===== src/rtl/ram8_chip.sv =====
// ram8_chip: eight-word register memory with a dmux write fan-out, mux read path and
// a self-timed clear sequencer. Define RAM8_PARITY_EN to add per-word parity checking.
module dmux_8way_gate (
  input  logic       in,
  input  logic [2:0] sel,
  output logic       a,
  output logic       b,
  output logic       c,
  output logic       d,
  output logic       e,
  output logic       f,
  output logic       g,
  output logic       h
);
  assign {h, g, f, e, d, c, b, a} = {7'b0, in} << sel;
endmodule

module ram8_chip #(
  parameter int               WIDTH       = 16,
  parameter logic [WIDTH-1:0] CLEAR_VALUE = '0
) (
  input  logic             clk,
  input  logic             rst_n,
  input  logic [WIDTH-1:0] in,
  input  logic [2:0]       address,
  input  logic             load,
  input  logic             clear,
  output logic [WIDTH-1:0] out,
  output logic             busy
`ifdef RAM8_PARITY_EN
  ,
  input  logic             par_inject,
  output logic             parity_err
`endif
);
  typedef enum logic {IDLE, CLEAR} state_t;

  state_t           state;
  logic [2:0]       ptr;
  logic [WIDTH-1:0] mem [8];
  logic             we;
  logic [2:0]       wsel;
  logic [WIDTH-1:0] wdata;
  logic [7:0]       wen;

  // While busy the sequencer owns the write port; a load coinciding with clear is dropped.
  assign we    = busy | (load & ~clear);
  assign wsel  = busy ? ptr : address;
  assign wdata = busy ? CLEAR_VALUE : in;

  dmux_8way_gate u_dmux (
    .in (we),
    .sel(wsel),
    .a  (wen[0]),
    .b  (wen[1]),
    .c  (wen[2]),
    .d  (wen[3]),
    .e  (wen[4]),
    .f  (wen[5]),
    .g  (wen[6]),
    .h  (wen[7])
  );

  always_ff @(posedge clk or negedge rst_n) begin
    if (!rst_n) begin
      for (int i = 0; i < 8; i++) mem[i] <= '0;
    end else begin
      for (int i = 0; i < 8; i++) begin
        if (wen[i]) mem[i] <= wdata;
      end
    end
  end

  assign out = mem[address];

  // Clear sequencer: eight write edges, ptr wraps back to 0 on its own.
  always_ff @(posedge clk or negedge rst_n) begin
    if (!rst_n) begin
      state <= IDLE;
      ptr   <= 3'd0;
      busy  <= 1'b0;
    end else begin
      case (state)
        IDLE: begin
          if (clear) begin
            state <= CLEAR;
            ptr   <= 3'd0;
            busy  <= 1'b1;
          end
        end
        CLEAR: begin
          ptr <= ptr + 3'd1;
          if (ptr == 3'd7) begin
            state <= IDLE;
            busy  <= 1'b0;
          end
        end
        default: begin
          state <= IDLE;
          busy  <= 1'b0;
        end
      endcase
    end
  end

`ifdef RAM8_PARITY_EN
  logic [7:0] par;
  logic       pdata;

  assign pdata = busy ? (^CLEAR_VALUE) : ((^in) ^ par_inject);

  always_ff @(posedge clk or negedge rst_n) begin
    if (!rst_n) begin
      par <= 8'd0;
    end else begin
      for (int i = 0; i < 8; i++) begin
        if (wen[i]) par[i] <= pdata;
      end
    end
  end

  assign parity_err = (^out) ^ par[address];
`endif
endmodule


===== config.mk =====
export PLATFORM = ihp-sg13g2
export DESIGN_NAME = ram8_chip
export DESIGN_NICKNAME = d
export VERILOG_FILES = /design/src/rtl/ram8_chip.sv
export SDC_FILE = /design/constraint.sdc
export NUM_CORES = 1
export LEC_CHECK = 0
export ABC_AREA = 1
export ABC_CLOCK_PERIOD_IN_PS = 1050
export BUFFER_PORTS_ARGS = -buffer_cell sg13g2_buf_2
export CAP_MARGIN = 15
export CORE_AREA = 18 18 201 204
export DETAILED_ROUTE_END_ITERATION = 7
export DIE_AREA = 0 0 219 222
export GPL_TIMING_DRIVEN = 0
export SLEW_MARGIN = 20
export SYNTH_ARGS = -nofsm -noshare
export SYNTH_HDL_FRONTEND = slang
export SYNTH_HIERARCHICAL = 1
export SYNTH_SLANG_ARGS = --single-unit
export TNS_END_PERCENT = 50

===== constraint.sdc =====
create_clock -name clk -period 1.05 [get_ports clk]
set_input_delay 0.105 -clock clk [delete_from_list [all_inputs] [get_ports clk]]
set_output_delay 0.105 -clock clk [all_outputs]
set_load 0.02 [all_outputs]

[Word-level counts from Yosys, hierarchy flattened]
Index checks and enable logic that the tools add are counted.
Storage, ports and cells
  flip-flop bits (word level): 133
  output and inout bits: 17
  logic and storage cells: 36
Operators by class
  bitwise logic cells: 5
  shift-type cells: 1
  mux-type cells: 13
  reduce and logical (&&, ||, !) cells: 1
  equality and inequality tests: 3
  $add $sub $neg: 1
  order comparisons: 1
Operators by type and width (count)
  $bmux 16 s3: 1
  $mux 16: 3
  $shl 1x3->8: 1
  $mux 3: 2
  $pmux 3 s2: 1
  $ge 4x4->1 const B: 1
  $mux 1: 4
  $not 3->4: 1
  $pmux 1 s2: 2
  $add 3x1->3 const B: 1
  $eq 3x3->1 const B: 1
  $ne 2x1->1 const B: 1
  $ne 2x2->1 const B: 1
  $not 1->1: 2
  $reduce_and 2->1: 1
  $and 1x1->1: 1
  $or 1x1->1: 1

[Longest topological paths before layout]
  depth after elaboration: 4
  depth in mapped cells: 11
  depth with buffers taken out: 7

[Modules after synthesis]
Netlist, hierarchy kept.
Modules (own cells, without submodules)
  ram8_chip: cells each 856, instances 1, area an instance 13056.4 um^2
  dmux_8way_gate: cells each 14, instances 1, area an instance 119.8 um^2

[Worst setup path before layout]
No wires, ideal clock.
  path type: register to register
  from: register busy
  to: register mem[91] (netlist name)
  clock period less this slack: 1.187 ns
  stages on the path, launching flop included: 11
  setup slack: -0.137 ns
  arrival time: 1.064 ns
  data required time: 0.927 ns
  buffers on the path: 4
  setup time: 0.123 ns
  path through: dfrbpq_1 > buf_8 > inv_16 > buf_8 > o21ai_1 > nand3_1 > nor2_1 > buf_1 > buf_2 > nor2_1 > a21oi_1
On the way
  cells in the longest elaborated chain, start to end: 2
RTL lines
  start: declaration: line 29  | output logic busy
  start signal: assignment: line 81  | busy <= 1'b0;
  start signal: assignment: line 88  | busy <= 1'b1;
  start signal: assignment: line 95  | busy <= 1'b0;
  $or 1x1->1: line 47  | assign we = busy | (load & ~clear);
  named net we: line 41  | logic we;
  $shl 1x3->8: line 15  | assign {h, g, f, e, d, c, b, a} = {7'b0, in} << sel;
  named net wen[2]: line 44  | logic [7:0] wen;
  end signal: indexed assignment: line 69  | if (wen[i]) mem[i] <= wdata;
  end: declaration: line 40  | logic [WIDTH-1:0] mem [8];
The timed path passes the listed nets, and every way through them passes these cells.
A chain may end at the register's enable or synchronous reset.

[Final worst setup path]
  from: register busy
  to: register mem[42] (netlist name)
The elaborated chain is that of the path after synthesis.

==> run_results.csv <==
group,metric,value,unit
floorplanning,fp.dieH,222,µm
grt,grt_overflow_total,0,
grt,antenna_found_initial,0,
drt,wl_metal3,13400,µm
sta,final_max_slew_viol_count,0,
min_path,hold_path_class,"in -> reg",
placed_design,portBuffers,36,
drt,drc,0,
final_layout,antenna_cells,0,
status,outcome,"finished with violations",
final_layout,fill_cells,1728,
min_path,min_path_cells,3,
grt,grt_pass1_vias,6527,
final_layout,drive_gt1_share,41.7,%
final_layout,regArea,6550,µm²
cts,clock_path_buffers,3,
pwr,power,27200,µW
min_path,hold-path-endpoint,"mem[94]$_DFFE_PN0P_",
sta,grt_setup_unrepaired,"yes",
cts,htreeDepth,5,
sta,setup_viol,144,
sta,max_slew_margin,89.2,%
final_layout,fin_util,56.0,%
sta,fin_ws,-0.304,ns
drt,wl_metal2,16700,µm
drt,routedWlPerCell,28.9,µm
critical_path,end_kind,"register",
flow_run,maxCapViolCount,0,
logic_synthesis,synth_fp_nets,893,
final_layout,area_growth,40.7,%
critical_path,r2r_start,"busy$_DFFE_PN0P_",
critical_path,critPathLaunchType,"register",
critical_path,path_max_fanout,8,
cts,clock_sinks,133,
final_layout,nets,1097,
sta,max_freq,738,MHz
drt,drt-total-wl,31100,µm
sta,fin_crit_sh,129,%
drt,dr_wl_metal4,923,µm
sta,skew,0.00391,ns
floorplanning,initial_core_util,39.8,%
drt,drtIter0Drc,312,
logic_synthesis,synthCells,870,
status,failed_checks,"max-fanout violations, negative setup slack",
logic_synthesis,yosysWarnings,4,
floorplanning,die_w,219,µm
drt,vias,6240,
grt,grt_max_degree,17,
critical_path,ff2ff_path_depth,12,
placed_design,gp_congestion,0.524,
cts,clockRootBuffer,"buf_8",
logic_synthesis,ys_ff_latch,133,
min_path,worstHoldStart,"in[14]",
critical_path,reg2reg_setup_slack,-0.30,ns
floorplanning,dieArea,48600,µm²
floorplanning,tapcell.inserted,0,
sta,timing.final.hold_violations,0,
critical_path,arrival,1.60,ns
logic_synthesis,synth.avg_cell_area,15.1,µm²
critical_path,rr_endpoint,"mem[42]$_DFFE_PN0P_",
sta,finalCriticalPeriod,1.35,ns
grt,track_usage,8.62,%
logic_synthesis,yosysSeqAreaShare,49.4,%
pwr,powerDensity,1470,nW/µm²
sta,tightestPinTransition,0.270,ns
floorplanning,num_io_pins,40,
logic_synthesis,synth.distinct_cells,25,
logic_synthesis,syn-cell-area,13200,µm²
cts,cts_inserted_buffers,49,
drt,viasPerCell,5.79,
critical_path,worstSetupPathType,"reg -> reg",
pwr,power.leakage,1.12,µW
pwr,vdd_drop_max,17.8,mV
floorplanning,design.core.area,33100,µm²
placed_design,dpl.hpwl,22200,µm
cts,clk_pin_slew,0.02,ns
drt,dr.pass1.iters,4,
critical_path,crit_required,1.29,ns
cts,clk_latency,0.37,ns
drt,antenna_left,0,
sta,drv_fanout,1,
placed_design,dpl_worst_slack,-1.35,ns
grt,grt_pass1_wl,46700,µm
cts,cts_tree,"done",
final_layout,multi_input_area,5720,µm²
floorplanning,rows,48,
==> synthesized netlist by cell type (all sizes together) <==
master | n | area [µm²]
nand2 | 199 | 1640
nor3 | 6 | 54.4
a22oi | 1 | 10.8
nor2b | 16 | 145
o21ai | 5 | 45.4
nor2 | 150 | 1090
nand2b | 32 | 339
inv | 89 | 557
nand3 | 33 | 299
dfrbpq | 133 | 6520
a21oi | 146 | 1400
and2 | 1 | 9.07
and3 | 1 | 12.7
buf | 58 | 1050
==> cell usage in the layout, fill, tap and decap left out, types with 60 or more instances in the layout <==
cell      count
nand2_2      94
nor2_1       90
a21oi_1      83
nor2_2       60
dfrbpq_1    116
buf_8        88
buf_1        64
a21oi_2      63
nand2_1     105
inv_1        84
==> worst max-delay path, stage by stage, from the launching register on <==
cell,delay [ns]
dfrbpq_2,0.19
buf_8,0.09
inv_16,0.03
buf_16,0.06
o21ai_1,0.11
nand2_2,0.15
buf_2,0.11
nor3_2,0.11
buf_8,0.12
buf_16,0.08
buf_16,0.07
nor2_2,0.04
a21oi_2,0.06
==> sequential cells by signal, summed over array words and instances (netlist names) <==
register	flops
busy	1
mem	128
ptr	3
state	1
==> what timing repair did <==
action	in CTS	in global routing
hold endpoints to repair	32	0
hold buffers	7	0
cloned	0	0
pin swaps	45	27
setup endpoints to repair	144	144
gates resized for setup	234	107
setup buffers	33	9
==> metrics by stage <==
step                cell area [µm²]  instances  hold slack (ns)  setup TNS (ns)
floorplan                     13500        870            0.202           -8.92
global placement              13800        906            0.284         -159.51
CTS                           17900       1069         0.000963          -35.58
global route                  18500       1077           0.0190          -44.64
finish                        18500       1077           0.0177          -33.25
detailed placement            14300        975            0.286         -164.86
==> worst max-delay path by stage <==
stage | startpoint | to | cells past startpoint
floorplan | address[2] | mem[41]$_DFFE_PN0P_ | 10
finish | busy$_DFFE_PN0P_ | mem[42]$_DFFE_PN0P_ | 12
global route | busy$_DFFE_PN0P_ | mem[20]$_DFFE_PN0P_ | 12
global placement | rst_n | mem[11]$_DFFE_PN0P_ | 1
detailed placement | address[2] | mem[6]$_DFFE_PN0P_ | 13
CTS | busy$_DFFE_PN0P_ | mem[2]$_DFFE_PN0P_ | 12
==> final cells by class <==
cell class                 count  area share [%]
buffer                        58            9.24
clock buffer                  49            8.11
clock inverter                 5           0.147
inverter                      89            3.06
multi-input combinational    590            30.9
sequential                   133            35.3
timing repair buffer         153            13.2
==> per-layer routing <==
layer	part of all wire, %	vias to the layer above	track usage (%)
Metal1	-	3247	-
Metal3	43	116	13.4
Metal2	54	2877	21.6
Metal5	0	-	0
Metal4	3.0	0	0.460
==> cell families (layout without fill, tap and decap cells) <==
group	after synthesis	after routing	share of synthesized area, %
buffers and inverters	147	354	12.2
AO/OA/AOI/OAI	152	152	11.1
AND/OR/NAND/NOR	438	438	27.3
flip-flops	133	133	49.4
==> power breakdown <==
group          switching, µW  internal (µW)
clock                   1880           4520
combinational           4460           4850
sequential               951          10600
total                   7290          20000
(Power assumes the default switching activity.)
